$ cat config.mk
export PLATFORM = asap7
export DESIGN_NAME = gen_common_frame_head_flat
export DESIGN_NICKNAME = d
export VERILOG_FILES = /design/src/rtl/common_frame_pkg.sv /design/src/rtl/axi_stream_inf.sv /design/src/rtl/gen_common_frame_head.sv /design/src/flat_wrapper.sv
export SDC_FILE = /design/constraint.sdc
export NUM_CORES = 1
export LEC_CHECK = 0
export BUFFER_PORTS_ARGS = -buffer_cell BUFx4_ASAP7_75t_R
export CORE_ASPECT_RATIO = 0.8
export CORE_MARGIN = 1
export CORE_UTILIZATION = 30
export CORNER = BC
export CTS_CLUSTER_SIZE = 12
export DETAILED_ROUTE_END_ITERATION = 10
export HOLD_SLACK_MARGIN = 5.0
export MAX_ROUTING_LAYER = M5
export PLACE_DENSITY_LB_ADDON = 0.3
export SETUP_SLACK_MARGIN = 5.0
export SYNTH_ARGS = -nofsm -noshare
export SYNTH_HDL_FRONTEND = slang
export SYNTH_SLANG_ARGS = --single-unit
$ cat constraint.sdc
# times in ps, capacitances in fF
create_clock -name clock -period 220 [get_ports clock]
set_input_delay 33 -clock clock [delete_from_list [all_inputs] [get_ports clock]]
set_output_delay 33 -clock clock [all_outputs]
set_load 1 [all_outputs]
$ cat src/rtl/common_frame_pkg.sv
// rtl/common_frame_pkg.sv - shared types and helpers for the common-frame header generator
package common_frame_pkg;

  typedef enum logic [1:0] {
    IDLE = 2'd0,
    HEAD = 2'd1,
    BODY = 2'd2
  } state_t;

  // Beat counter must hold values 0..head_bytes
  function automatic int cnt_width(input int head_bytes);
    return $clog2(head_bytes + 1);
  endfunction

endpackage

$ cat src/rtl/axi_stream_inf.sv
// rtl/axi_stream_inf.sv - minimal AXI-stream bundle shared by frame generator and parser
interface axi_stream_inf #(
  parameter int DSIZE = 8
) ();

  localparam int KSIZE = (DSIZE + 7) / 8;

  logic [DSIZE-1:0] axis_tdata;
  logic             axis_tvalid;
  logic             axis_tready;
  logic             axis_tlast;
  logic [KSIZE-1:0] axis_tkeep;
  logic             axis_tuser;

  modport master (
    output axis_tdata,
    output axis_tvalid,
    input  axis_tready,
    output axis_tlast,
    output axis_tkeep,
    output axis_tuser
  );

  modport slaver (
    input  axis_tdata,
    input  axis_tvalid,
    output axis_tready,
    input  axis_tlast,
    input  axis_tkeep,
    input  axis_tuser
  );

endinterface

$ cat src/rtl/gen_common_frame_head.sv
// rtl/gen_common_frame_head.sv - emits a latched fixed-length header then forwards one payload packet
module gen_common_frame_head
  import common_frame_pkg::*;
#(
  parameter int HEAD_BYTES  = 20,
  parameter int DSIZE       = 8,
  parameter int FRAME_CNT_W = 16
) (
  input  logic                        clock,
  input  logic                        rst_n,
  input  logic [HEAD_BYTES*DSIZE-1:0] head_data,
  input  logic                        head_valid,
  output logic                        head_ready,
  output logic                        busy,
  output logic [FRAME_CNT_W-1:0]      frame_cnt,
  axi_stream_inf.slaver               cm_tb_s,
  axi_stream_inf.master               cm_tb_m
);

  localparam int HW    = HEAD_BYTES * DSIZE;
  localparam int CNT_W = cnt_width(HEAD_BYTES);
  localparam logic [CNT_W-1:0] LAST_BEAT = CNT_W'(HEAD_BYTES - 1);

  state_t                 state_q, state_d;
  logic [CNT_W-1:0]       cnt_q, cnt_d;
  logic [HW-1:0]          shreg_q, shreg_d;
  logic                   head_ready_q, head_ready_d;
  logic [FRAME_CNT_W-1:0] frame_cnt_q, frame_cnt_d;

  // Next-state logic: header latch, header shift-out, payload tlast detection
  always_comb begin
    state_d      = state_q;
    cnt_d        = cnt_q;
    shreg_d      = shreg_q;
    head_ready_d = head_ready_q;
    frame_cnt_d  = frame_cnt_q;
    case (state_q)
      IDLE: begin
        // head_ready rises one cycle after reset and stays up until a header is taken
        head_ready_d = 1'b1;
        if (head_valid && head_ready_q) begin
          shreg_d      = head_data;
          cnt_d        = '0;
          head_ready_d = 1'b0;
          state_d      = HEAD;
        end
      end
      HEAD: begin
        if (cm_tb_m.axis_tready) begin
          shreg_d = shreg_q << DSIZE;
          cnt_d   = cnt_q + CNT_W'(1);
          if (cnt_q == LAST_BEAT) begin
            state_d = BODY;
          end
        end
      end
      BODY: begin
        if (cm_tb_s.axis_tvalid && cm_tb_m.axis_tready && cm_tb_s.axis_tlast) begin
          // Ready is raised together with the return to IDLE so the next header
          // is accepted on the very next cycle
          state_d      = IDLE;
          head_ready_d = 1'b1;
          frame_cnt_d  = frame_cnt_q + FRAME_CNT_W'(1);
        end
      end
      default: begin
        state_d      = IDLE;
        head_ready_d = 1'b0;
      end
    endcase
  end

  // State registers with synchronous active-low reset
  always_ff @(posedge clock) begin
    if (!rst_n) begin
      state_q      <= IDLE;
      cnt_q        <= '0;
      shreg_q      <= '0;
      head_ready_q <= 1'b0;
      frame_cnt_q  <= '0;
    end else begin
      state_q      <= state_d;
      cnt_q        <= cnt_d;
      shreg_q      <= shreg_d;
      head_ready_q <= head_ready_d;
      frame_cnt_q  <= frame_cnt_d;
    end
  end

  // Stream steering: header beats come straight from flops, payload is a zero-latency pass-through
  always_comb begin
    cm_tb_m.axis_tvalid = 1'b0;
    cm_tb_m.axis_tdata  = '0;
    cm_tb_m.axis_tlast  = 1'b0;
    cm_tb_m.axis_tkeep  = '0;
    cm_tb_m.axis_tuser  = 1'b0;
    cm_tb_s.axis_tready = 1'b0;
    case (state_q)
      HEAD: begin
        cm_tb_m.axis_tvalid = 1'b1;
        cm_tb_m.axis_tdata  = shreg_q[HW-1 -: DSIZE];
        cm_tb_m.axis_tkeep  = '1;
      end
      BODY: begin
        cm_tb_m.axis_tvalid = cm_tb_s.axis_tvalid;
        cm_tb_m.axis_tdata  = cm_tb_s.axis_tdata;
        cm_tb_m.axis_tlast  = cm_tb_s.axis_tlast;
        cm_tb_m.axis_tkeep  = cm_tb_s.axis_tkeep;
        cm_tb_m.axis_tuser  = cm_tb_s.axis_tuser;
        cm_tb_s.axis_tready = cm_tb_m.axis_tready;
      end
      default: begin
        cm_tb_s.axis_tready = 1'b0;
      end
    endcase
  end

  assign head_ready = head_ready_q;
  assign busy       = (state_q != IDLE);
  assign frame_cnt  = frame_cnt_q;

endmodule

$ cat src/flat_wrapper.sv
// flat-port wrapper written by rule: the top's interface ports become plain ports
module gen_common_frame_head_flat import common_frame_pkg::*;
#(
  parameter int HEAD_BYTES  = 20,
  parameter int DSIZE       = 8,
  parameter int FRAME_CNT_W = 16
)
  (clock, rst_n, head_data, head_valid, head_ready, busy, frame_cnt, cm_tb_s_axis_tdata, cm_tb_s_axis_tvalid, cm_tb_s_axis_tready, cm_tb_s_axis_tlast, cm_tb_s_axis_tkeep, cm_tb_s_axis_tuser, cm_tb_m_axis_tdata, cm_tb_m_axis_tvalid, cm_tb_m_axis_tready, cm_tb_m_axis_tlast, cm_tb_m_axis_tkeep, cm_tb_m_axis_tuser);
  axi_stream_inf #(.DSIZE(DSIZE)) cm_tb_s_i ();
  axi_stream_inf #(.DSIZE(DSIZE)) cm_tb_m_i ();
  input  logic clock;
  input  logic rst_n;
  input  logic [HEAD_BYTES*DSIZE-1:0] head_data;
  input  logic head_valid;
  output logic head_ready;
  output logic busy;
  output logic [FRAME_CNT_W-1:0] frame_cnt;
  input wire logic [$bits(cm_tb_s_i.axis_tdata)-1:0] cm_tb_s_axis_tdata;
  input wire logic [$bits(cm_tb_s_i.axis_tvalid)-1:0] cm_tb_s_axis_tvalid;
  output wire logic [$bits(cm_tb_s_i.axis_tready)-1:0] cm_tb_s_axis_tready;
  input wire logic [$bits(cm_tb_s_i.axis_tlast)-1:0] cm_tb_s_axis_tlast;
  input wire logic [$bits(cm_tb_s_i.axis_tkeep)-1:0] cm_tb_s_axis_tkeep;
  input wire logic [$bits(cm_tb_s_i.axis_tuser)-1:0] cm_tb_s_axis_tuser;
  output wire logic [$bits(cm_tb_m_i.axis_tdata)-1:0] cm_tb_m_axis_tdata;
  output wire logic [$bits(cm_tb_m_i.axis_tvalid)-1:0] cm_tb_m_axis_tvalid;
  input wire logic [$bits(cm_tb_m_i.axis_tready)-1:0] cm_tb_m_axis_tready;
  output wire logic [$bits(cm_tb_m_i.axis_tlast)-1:0] cm_tb_m_axis_tlast;
  output wire logic [$bits(cm_tb_m_i.axis_tkeep)-1:0] cm_tb_m_axis_tkeep;
  output wire logic [$bits(cm_tb_m_i.axis_tuser)-1:0] cm_tb_m_axis_tuser;
  assign cm_tb_s_i.axis_tdata = cm_tb_s_axis_tdata;
  assign cm_tb_s_i.axis_tvalid = cm_tb_s_axis_tvalid;
  assign cm_tb_s_axis_tready = cm_tb_s_i.axis_tready;
  assign cm_tb_s_i.axis_tlast = cm_tb_s_axis_tlast;
  assign cm_tb_s_i.axis_tkeep = cm_tb_s_axis_tkeep;
  assign cm_tb_s_i.axis_tuser = cm_tb_s_axis_tuser;
  assign cm_tb_m_axis_tdata = cm_tb_m_i.axis_tdata;
  assign cm_tb_m_axis_tvalid = cm_tb_m_i.axis_tvalid;
  assign cm_tb_m_i.axis_tready = cm_tb_m_axis_tready;
  assign cm_tb_m_axis_tlast = cm_tb_m_i.axis_tlast;
  assign cm_tb_m_axis_tkeep = cm_tb_m_i.axis_tkeep;
  assign cm_tb_m_axis_tuser = cm_tb_m_i.axis_tuser;
  gen_common_frame_head #(.HEAD_BYTES(HEAD_BYTES), .DSIZE(DSIZE), .FRAME_CNT_W(FRAME_CNT_W)) u_core (.clock(clock), .rst_n(rst_n), .head_data(head_data), .head_valid(head_valid), .head_ready(head_ready), .busy(busy), .frame_cnt(frame_cnt), .cm_tb_s(cm_tb_s_i), .cm_tb_m(cm_tb_m_i));
endmodule
==> results of run 1 <==
==> worst reg2reg max path, stage by stage (launching register included) <==
cell      delay, ps
DFFHQNx2         46
BUFx6f           19
BUFx12f          15
OR3x4            45
BUFx3            35
AND3x1           26
OA21x2           17
==> placed cells by master (no fill, tap or decap), drive strengths merged <==
cell	count
AO32	128
CKINVDC	2
NAND2	3
AO31	3
OR2	4
OA211	27
AND3	177
OA21	147
NOR2	9
AO21	33
OR3	34
BUF	423
AND2	21
AO22	9
XNOR2	2
DFFHQN	184
OR5	8
AND5	7
NAND3	1
INV	194
OR4	8
OAI21	2
AND4	9
OA31	3
==> power groups by stage <==
stage	Clock, mW	Combinational (mW)	Sequential (mW)
2_1_floorplan	0	0.419	1.43
3_3_place_gp	0	0.574	1.43
3_5_place_dp	0	0.574	1.43
4_1_cts	1.61	0.641	1.39
5_1_grt	1.65	0.696	1.40
6_report	1.59	0.668	1.39
==> stage by stage <==
step / setup TNS, ps / setup slack (ps)
after detailed placement: 0 / 12.56
final: -0.2007 / -0.2007
after floorplan: 0 / 34.18
after CTS: -4.730 / -0.9795
after global routing: -37.43 / -4.980
after global placement: 0 / 14.86
==> metal layers <==
| metal | vias to the layer above | track usage | routed length [um] |
|---|---|---|---|
| M7 | - | - | 0 |
| M6 | 0 | - | 0 |
| M5 | 0 | 0.02557 | 152 |
| M4 | 165 | 0.02308 | 315 |
| M3 | 703 | 0.1542 | 1751 |
| M2 | 6457 | 0.2030 | 1651 |
| M1 | 4621 | - | - |
==> cell type report <==
cell class | instances | area, um2 | area share
Multi-Input combinational cell | 635 | 65.16 | 0.3625
Sequential cell | 184 | 53.68 | 0.2986
Timing Repair Buffer | 399 | 39.85 | 0.2217
Inverter | 188 | 8.340 | 0.04639
Clock buffer | 24 | 7.480 | 0.04161
Tap cell | 140 | 4.082 | 0.02271
Clock inverter | 8 | 1.166 | 0.006489
==> path summary, 6_finish.rpt <==
check	start	endpoint	slack [ps]
setup / recovery	u_core.state_q[0]	cm_tb_m_axis_tdata[0]	-0.2
hold / removal	head_data[129]	u_core.shreg_q[129]	9
setup reg to reg	u_core.state_q[0]	u_core.shreg_q[7]	6
hold reg to reg	u_core.shreg_q[5]	u_core.shreg_q[13]	47
==> flip-flops by register name, summed over array words and instances (netlist names) <==
name and flops:
u_core.frame_cnt 16, u_core.head_ready 1, u_core.state_q 2, u_core.cnt_q 5, u_core.shreg_q 160
==> kinds of logic (layout without fill, tap and decap cells) <==
| logic type | count (synthesis) | after routing | synth area share |
|---|---|---|---|
| DFF | 184 | 184 | 0.3931 |
| and+or+nand+nor | 280 | 281 | 0.1862 |
| xor gates and xnor gates | 2 | 2 | 0.002350 |
| buffers and inverters | 304 | 619 | 0.1346 |
| AOI/OAI and AO/OA | 352 | 352 | 0.2838 |
==> cells in the mapped netlist (3+ instances only) <==
cell type and n:
BUFx4f 8, BUFx6f 12, OR2x2 4, OA31x2 3
AO22x1 9, AO21x1 33, INVx1 183, AO31x2 3
OR3x1 34, AND2x2 19, OA21x2 147, DFFHQNx1 184
BUFx2 84, OA211x2 27, OR4x1 8, AND5x1 7
INVx2 3, AO32x1 128, AND3x1 176, OR5x1 8
AND4x1 7, BUFx3 11, NOR2x1 9
==> timing repair <==
item	CTS	global route
gates resized for setup	35	19
hold endpoints to repair	129	6
setup buffers	8	4
cloned	1	5
pin swaps	9	41
setup endpoints to repair	13	106
hold buffers	127	6
==> flow_summary.json, run 1 <==
{
  "status": "finished, violations left",
  "violations": "negative setup slack",
  "finClkSkew_ps": 8.631,
  "cap_violations": 0,
  "via_count": 11950,
  "yosysSeqAreaShare": 0.3931,
  "drc_errors": 0,
  "stdcell_count": 1578,
  "power_density_nw_per_um2": 20340,
  "clk_pin_slew_ps": 13,
  "ys_dominant_reg_cell": "DFFHQNx1",
  "fin_crit_sh": 1.001,
  "cts_sinks": 184,
  "p_int_mw": 2.763,
  "cts_tree": "done",
  "seqPwrFrac": 0.381,
  "critPathBufInv": 2,
  "first_global_vias": 10940,
  "endpoint_kind": "primary output",
  "worst_ep_arrival_time_ps": 187,
  "overflow": 0,
  "fill_cells": 2126,
  "globalplace.congestion": 0.6047,
  "portBuffers": 206,
  "cp-start-kind": "flip-flop",
  "total_power_mw": 3.656,
  "numCtsBuffers": 17,
  "layout_min_cycle_time_ps": 220.2,
  "cpPeakStageDelay_ps": 46,
  "synth_area_leaders": "DFFHQNx1 39%, AND3x1 11%, OA21x2 11%",
  "crit_type": "reg2out",
  "wire_per_inst_um": 2.453,
  "final_core_util": 0.3994,
  "first_pass_iters": 4,
  "max_freq_mhz": 4541,
  "hold-worst-slack_ps": 9.267,
  "whs_path_depth": 3,
  "async_reset_ff_frac": 0,
  "worst_slack_ps": -0.2007,
  "initial_core_util": 0.3033,
  "vias_per_cell": 7.570,
  "ys_warn_count": 1,
  "swShare": 0.2443,
  "dp_hpwl_mm": 2.482,
  "crit_chain": "BUFx6f > AND2x4 > AO22x1 > BUFx4",
  "placed_cells": 1395,
  "dieArea_um2": 544.8,
  "final_antenna_net_count": 0,
  "fp.dieW_um": 25.85,
  "grt_max_degree": 89,
  "io_pins": 207,
  "drive_above_1_share": 0.4590,
  "crit_fanout": 6,
  "dr.first_iter.drc_count": 360,
  "cellLeakagePower_nw": 127.4,
  "synth_top_area_cell": "DFFHQNx1",
  "synth_nets": 1298,
  "power.share.combinational": 0.183,
  "synthesis.instances": 1122,
  "nets": 1601,
  "area_growth_pct": 31.69,
  "synth_cell_types": 34,
  "pwr-share-clk": 0.436,
  "worstMarginPinSlew_ps": 182.2,
  "synth_area_um2": 136.5,
  "min_path_type": "in2reg",
  "grt_setup_unrepaired": "yes",
  "clock-root-buffer": "BUFx8",
  "path_delay_family": "flip-flops",
  "synth_top_area_frac": 0.3931,
  "power.switching_mw": 0.8930,
  "fin_area_um2": 179.8,
  "antenna_cells": 0,
  "die_h_um": 21.08,
  "grt_usage": 0.1079,
  "ys_seq_elements": 184,
  "core_area_um2": 450.1,
  "cp.depth": 4,
  "cts_htree_levels": 4,
  "hold_viol": 0,
  "cp_slowest_cell": "DFFHQNx2",
  "drt_wl_total_mm": 3.871,
  "ir_drop_mv": 9.162,
  "slew_violations": 0,
  "r2r_cells": 6,
  "relSlewSlack": 0.4307,
  "clock_path_buffers": 2,
  "required_ps": 187,
  "placed_area_um2": 157.1,
  "setup_viol": 1,
  "rows": 70,
  "grt_pass1_wl_mm": 5.772,
  "avgSynthCellArea_um2": 0.1217,
  "insertion_delay_ps": 63
}
(Power assumes the default switching activity.)
==> inputs of run 2 (changes only) <==
==> constraint.sdc (replaced) <==
# times in ps, capacitances in fF
create_clock -name clock -period 220 [get_ports clock]
set_input_delay 33 -clock clock [delete_from_list [all_inputs] [get_ports clock]]
set_output_delay 33 -clock clock [all_outputs]
set_load 2 [all_outputs]
==> run 2 against run 1 <==
The flow now finishes without violations. Die area did not move. Sequential share of layout area rose by 0.72 points. Worst setup slack improved by 2.9 ps. Final cell count fell by 1.3%. Total power fell by 5.0%. Clock skew fell by 3.6 ps. Global-route usage fell by 0.078 points. Clock power fell by 9%. Sequential power barely moved. Combinational power fell by 4.6%. Cell area fell by 2.4%. Non-clock buffer count fell by 20. Highest routed layer unchanged.
==> flow_summary.json, run 2 (same netlist as run 1, synthesis figures left out) <==
{
  "vias_per_cell": 7.601,
  "layout_common_cells": "196 x BUFx4, 183 x INVx1, 182 x DFFHQNx1",
  "relSlewSlack": 0.5033,
  "crit_fanout": 33,
  "grt_max_degree": 89,
  "largest_register_ffs": 160,
  "rrSetupSlack_ps": 3,
  "globalplace.congestion": 0.6004,
  "cap_violations": 0,
  "layout_min_cycle_time_ps": 217.3,
  "worstMarginPinSlew_ps": 158.9,
  "io_pins": 207,
  "worstReg2RegEnd": "u_core.shreg_q[46]",
  "required_ps": 275,
  "clock-root-buffer": "BUFx8",
  "fp.dieW_um": 25.85,
  "core_area_um2": 450.1,
  "min_path_type": "in2reg",
  "cellLeakagePower_nw": 121.6,
  "initial_core_util": 0.3033,
  "fill_cells": 2188,
  "whs_path_depth": 3,
  "crit_chain": "BUFx6f > BUFx6f > OR3x4 > BUFx12f > AND3x1 > OA21x2",
  "min_to": "u_core.shreg_q[128]",
  "r2r_cells": 6,
  "grt_pass1_wl_mm": 5.709,
  "via_count": 11830,
  "nets": 1581,
  "path_delay_family": "simple AND/OR/NAND/NOR gates",
  "cts_htree_levels": 4,
  "cpPeakStageDelay_ps": 46,
  "clock_path_buffers": 2,
  "cp_slowest_cell": "DFFHQNx2",
  "rows": 70,
  "fin_crit_sh": 0.9875,
  "wire_per_inst_um": 2.430,
  "worst_ep_arrival_time_ps": 272,
  "finClkSkew_ps": 5.057,
  "final_core_util": 0.3900,
  "final_common_cell": "BUFx4",
  "cts_tree": "done",
  "setup_viol": 0,
  "first_global_vias": 10760,
  "antenna_cells": 0,
  "cp.depth": 6,
  "crit_path_frequent_cell": "BUFx6f",
  "drive_above_1_share": 0.4467,
  "numCtsBuffers": 17,
  "die_h_um": 21.08,
  "drc_errors": 0,
  "cts_sinks": 184,
  "total_power_mw": 3.472,
  "largest_register": "u_core.shreg_q",
  "hold-worst-slack_ps": 6.577,
  "r2r_start": "u_core.state_q[0]",
  "max_freq_mhz": 4603,
  "portBuffers": 206,
  "endpoint_kind": "flip-flop",
  "first_pass_iters": 4,
  "insertion_delay_ps": 62,
  "final_antenna_net_count": 0,
  "power_density_nw_per_um2": 19780,
  "dp_hpwl_mm": 2.482,
  "dr.first_iter.drc_count": 279,
  "critPathBufInv": 3,
  "slew_violations": 0,
  "cp-start-kind": "flip-flop",
  "ir_drop_mv": 8.390,
  "crit_type": "reg2reg",
  "status": "finished clean",
  "clk_pin_slew_ps": 12,
  "hold_viol": 0,
  "drt_wl_total_mm": 3.783,
  "hold_start": "head_data[128]",
  "dieArea_um2": 544.8,
  "grt_usage": 0.1071,
  "grt_setup_unrepaired": "yes",
  "overflow": 0,
  "area_growth_pct": 28.58
}
[run 2: cell types whose count changed in the layout (fill, tap and decap cells not counted), sizes merged]
cell,delta
BUF,-22
INV,+1
[run 2: repair_timing]
item,in CTS,in global routing
endpoints found under the setup margin,13,115
setup buffers,8,1
pin swaps,4,45
gates cloned,1,0
hold buffers,120,1
gates resized for setup,15,13
endpoints found under the hold margin,120,1
[run 2: worst max path at each step]
stage / startpoint / to / slack (ps)
3_5_place_dp: u_core.state_q[0] / u_core.shreg_q[78] / 12
5_1_grt: u_core.state_q[1] / cm_tb_m_axis_tdata[2] / -2
3_3_place_gp: u_core.state_q[0] / u_core.shreg_q[76] / 13
6_report: u_core.state_q[0] / u_core.shreg_q[46] / 3
2_1_floorplan: u_core.state_q[0] / cm_tb_m_axis_tdata[0] / 31
4_1_cts: u_core.state_q[0] / cm_tb_m_axis_tdata[2] / 1
[run 2: area by class of cell]
| type | instances | area [um2] | share of cell area |
|---|---|---|---|
| Clock buffer | 22 | 6.357 | 0.03622 |
| Clock inverter | 9 | 1.356 | 0.007726 |
| Inverter | 188 | 8.340 | 0.04752 |
| Multi-Input combinational cell | 635 | 65.00 | 0.3703 |
| Sequential cell | 184 | 53.68 | 0.3059 |
| Tap cell | 140 | 4.082 | 0.02326 |
| Timing Repair Buffer | 379 | 36.70 | 0.2091 |
[run 2: power by group]
part | total, mW | leakage, nW | switching (mW) | internal (mW)
Combinational | 0.637 | 84.3 | 0.282 | 0.355
Clock | 1.44 | 7.13 | 0.582 | 0.859
Sequential | 1.39 | 30.2 | 0.0208 | 1.37
Total | 3.47 | 122 | 0.884 | 2.59
[run 2: tightest hold or removal path, delay by kind of cell]
kind                   cells  cell delay, ps
buffers and inverters      1              16
AO/OA/AOI/OAI              2              30
[run 2: stage by stage]
step,area (um2),instances,worst slack (ps),setup TNS [ps]
after floorplan,136.5,1122,31.19,0
after detailed placement,157.1,1395,11.57,0
after CTS,174.9,1555,1.464,0
after global routing,175.5,1557,-2.448,-5.113
after global placement,157.1,1395,12.92,0
final,175.5,1557,2.741,0
[run 2: per-layer routing]
metal  track usage  up-vias  wire [um]
M1               -     4580          -
M2          0.2078     6386       1643
M3          0.1503      717       1697
M4         0.02153      151        284
M5         0.02331        0        158
M6               -        0          0
M7               -        -          0
==> inputs of run 3 (changes only) <==
--- a/config.mk
+++ b/config.mk
@@ -5,6 +5,7 @@
 export SDC_FILE = /design/constraint.sdc
 export NUM_CORES = 1
 export LEC_CHECK = 0
+export ABC_AREA = 1
 export BUFFER_PORTS_ARGS = -buffer_cell BUFx4_ASAP7_75t_R
 export CORE_ASPECT_RATIO = 0.8
 export CORE_MARGIN = 1
==> run 3 against run 2 <==
Area after synthesis about the same. Synthesized cell count decreased by 5.7%. Total power increased by 11%. Clock skew increased by 10 ps. Non-clock buffer count increased by 153. Worst hold slack improved by 0.083 ps. Via count decreased by 8.9%. Largest cell class unchanged. Cell area increased by 9.0%. Global-route usage decreased by 0.82 points. Die area about the same. Flip-flop and latch count unchanged.
==> flow_summary.json, run 3 <==
{
  "first_global_vias": 10590,
  "dr.first_iter.drc_count": 152,
  "final_common_cell": "BUFx2",
  "wl_m3_mm": 1.488,
  "max_freq_mhz": 4553,
  "final_core_util": 0.4249,
  "cts_htree_levels": 4,
  "min_path_type": "in2reg",
  "vias_per_cell": 6.403,
  "final_antenna_net_count": 0,
  "relSlewSlack": 0.6894,
  "synthesis.instances": 1058,
  "nets": 1707,
  "synth_top_area_cell": "DFFHQNx1",
  "initial_core_util": 0.3034,
  "io_pins": 207,
  "worstMarginPinSlew_ps": 99.41,
  "fin_crit_sh": 0.9983,
  "grt_usage": 0.09894,
  "wl_m2_mm": 1.453,
  "synth_most_common_cell": "DFFHQNx1",
  "clock_path_buffers": 2,
  "overflow": 0,
  "use_m2": 0.1803,
  "synth_area_leaders": "DFFHQNx1 39%, AOI22x1 14%, AOI21x1 12%",
  "worst_ep_arrival_time_ps": 187,
  "drc_errors": 0,
  "core_area_um2": 450.1,
  "wire_per_inst_um": 1.983,
  "cts_tree": "done",
  "synth_nets": 1234,
  "fill_cells": 2144,
  "ys_warn_count": 1,
  "power_density_nw_per_um2": 20230,
  "ys_dominant_reg_cell": "DFFHQNx1",
  "crit_fanout": 6,
  "die_h_um": 21.08,
  "grt_pass1_wl_mm": 5.272,
  "insertion_delay_ps": 70,
  "clock-root-buffer": "BUFx8",
  "cts_sinks": 184,
  "cellLeakagePower_nw": 124.8,
  "drt_wl_total_mm": 3.339,
  "hold_viol": 0,
  "status": "finished clean",
  "tns_ps": 0,
  "endpoint_kind": "primary output",
  "dp_hpwl_mm": 2.332,
  "cap_violations": 0,
  "layout_common_cells": "272 x BUFx2, 196 x BUFx4, 182 x DFFHQNx1",
  "drive_above_1_share": 0.4126,
  "numCtsBuffers": 17,
  "fp.dieW_um": 25.85,
  "synth_area_um2": 136.6,
  "grt_use_m4": 0.02393,
  "finClkSkew_ps": 15.30,
  "synth_cell_types": 26,
  "async_reset_ff_frac": 0,
  "netlist_top_cells_count": "184 x DFFHQNx1, 171 x NAND2x1, 168 x INVx1",
  "avgSynthCellArea_um2": 0.1291,
  "cp-start-kind": "flip-flop",
  "setup_viol": 0,
  "synth_top_area_frac": 0.3929,
  "crit_type": "reg2out",
  "grt_max_degree": 49,
  "yosysSeqAreaShare": 0.3929,
  "area_growth_pct": 40.02,
  "largest_register": "u_core.shreg_q",
  "rows": 70,
  "first_pass_iters": 5,
  "slew_violations": 0,
  "dieArea_um2": 545.1,
  "required_ps": 187,
  "globalplace.congestion": 0.5795,
  "grt_setup_unrepaired": "yes",
  "largest_register_ffs": 160,
  "layout_min_cycle_time_ps": 219.6,
  "total_power_mw": 3.868,
  "portBuffers": 206,
  "use_m3": 0.1416,
  "grt.busiest_layer": "M2",
  "wl_m4_um": 240,
  "ys_seq_elements": 184,
  "via_count": 10780,
  "antenna_cells": 0,
  "ir_drop_mv": 6.532,
  "clk_pin_slew_ps": 14
}
run 3: cell types whose count changed after synthesis, moves of 8 or more:
cell,previous run,this run
AND3x1,176,12
AO32x1,128,0
AOI21x1,0,137
AOI22x1,0,128
BUFx2,84,59
BUFx6f,12,0
INVx1,183,168
NAND2x1,2,171
NOR2x1,9,53
OA21x2,147,4
OAI21x1,2,10
OR3x1,34,0
OR5x1,8,0
run 3: kinds of logic after synthesis:
group                  after synthesis  synth area share
flip-flops                         184            0.3929
AO/OA/AOI/OAI                      355            0.3260
AND/OR/NAND/NOR                    272            0.1804
buffers and inverters              247            0.1007
run 3: per-stage QoR:
stage | instances | setup WS (ps) | area (um2) | hold slack, ps
after CTS | 1675 | -1.863 | 190.5 | 5.986
final | 1684 | 0.3685 | 191.2 | 6.661
after floorplan | 1058 | 28.62 | 136.6 | 37.08
after global routing | 1684 | -6.408 | 191.2 | 5.076
after global placement | 1367 | 20.05 | 160.0 | 40.77
after detailed placement | 1367 | 19.10 | 160.0 | 41.13
run 3: where the power goes:
group	switching, mW	internal, mW
registers	0.0314	1.37
clock network	0.585	1.14
logic	0.374	0.359
run 3: cell type report:
class,count,area [um2],area share
clock inverter,5,0.7436,0.003888
sequential,184,53.68,0.2807
inverter,169,7.509,0.03927
timing repair buffer,532,47.18,0.2467
tap,140,4.082,0.02135
clock buffer,27,8.515,0.04453
multi-input combinational,627,69.52,0.3635
run 3: worst paths after layout:
| kind | start | end | slack, ps | depth (start not counted) |
|---|---|---|---|---|
| max | u_core.state_q[1] | cm_tb_m_axis_tdata[7] | 0.4 | 6 |
| min | head_data[96] | u_core.shreg_q[96] | 7 | 5 |
| max reg2reg | u_core.state_q[1] | u_core.shreg_q[70] | 10 | 8 |
| min reg2reg | u_core.shreg_q[73] | u_core.shreg_q[81] | 39 | 3 |
run 3: worst max-delay path, cell delays in order (launching register included):
cell and delay (ps):
DFFHQNx2 42, BUFx3 17, NAND2x2 10, INVx3 9, BUFx6f 15, AO22x2 19
BUFx6f 12
run 3: what timing repair did:
action / 4_1_cts / 5_1_grt
resized for setup: 39 / 3
hold endpoints to repair: 136 / 8
setup buffers: 10 / 1
setup endpoints to repair: 12 / 32
pin swaps: 9 / 0
hold buffers: 264 / 8
cloned: 2 / 0
run 3: routing by layer:
metal  vias up  part of all wire
M1        4436                 -
M2        5732              0.44
M7           -                 0
M4         127             0.072
M3         488              0.45
M5           0             0.047
M6           0                 0
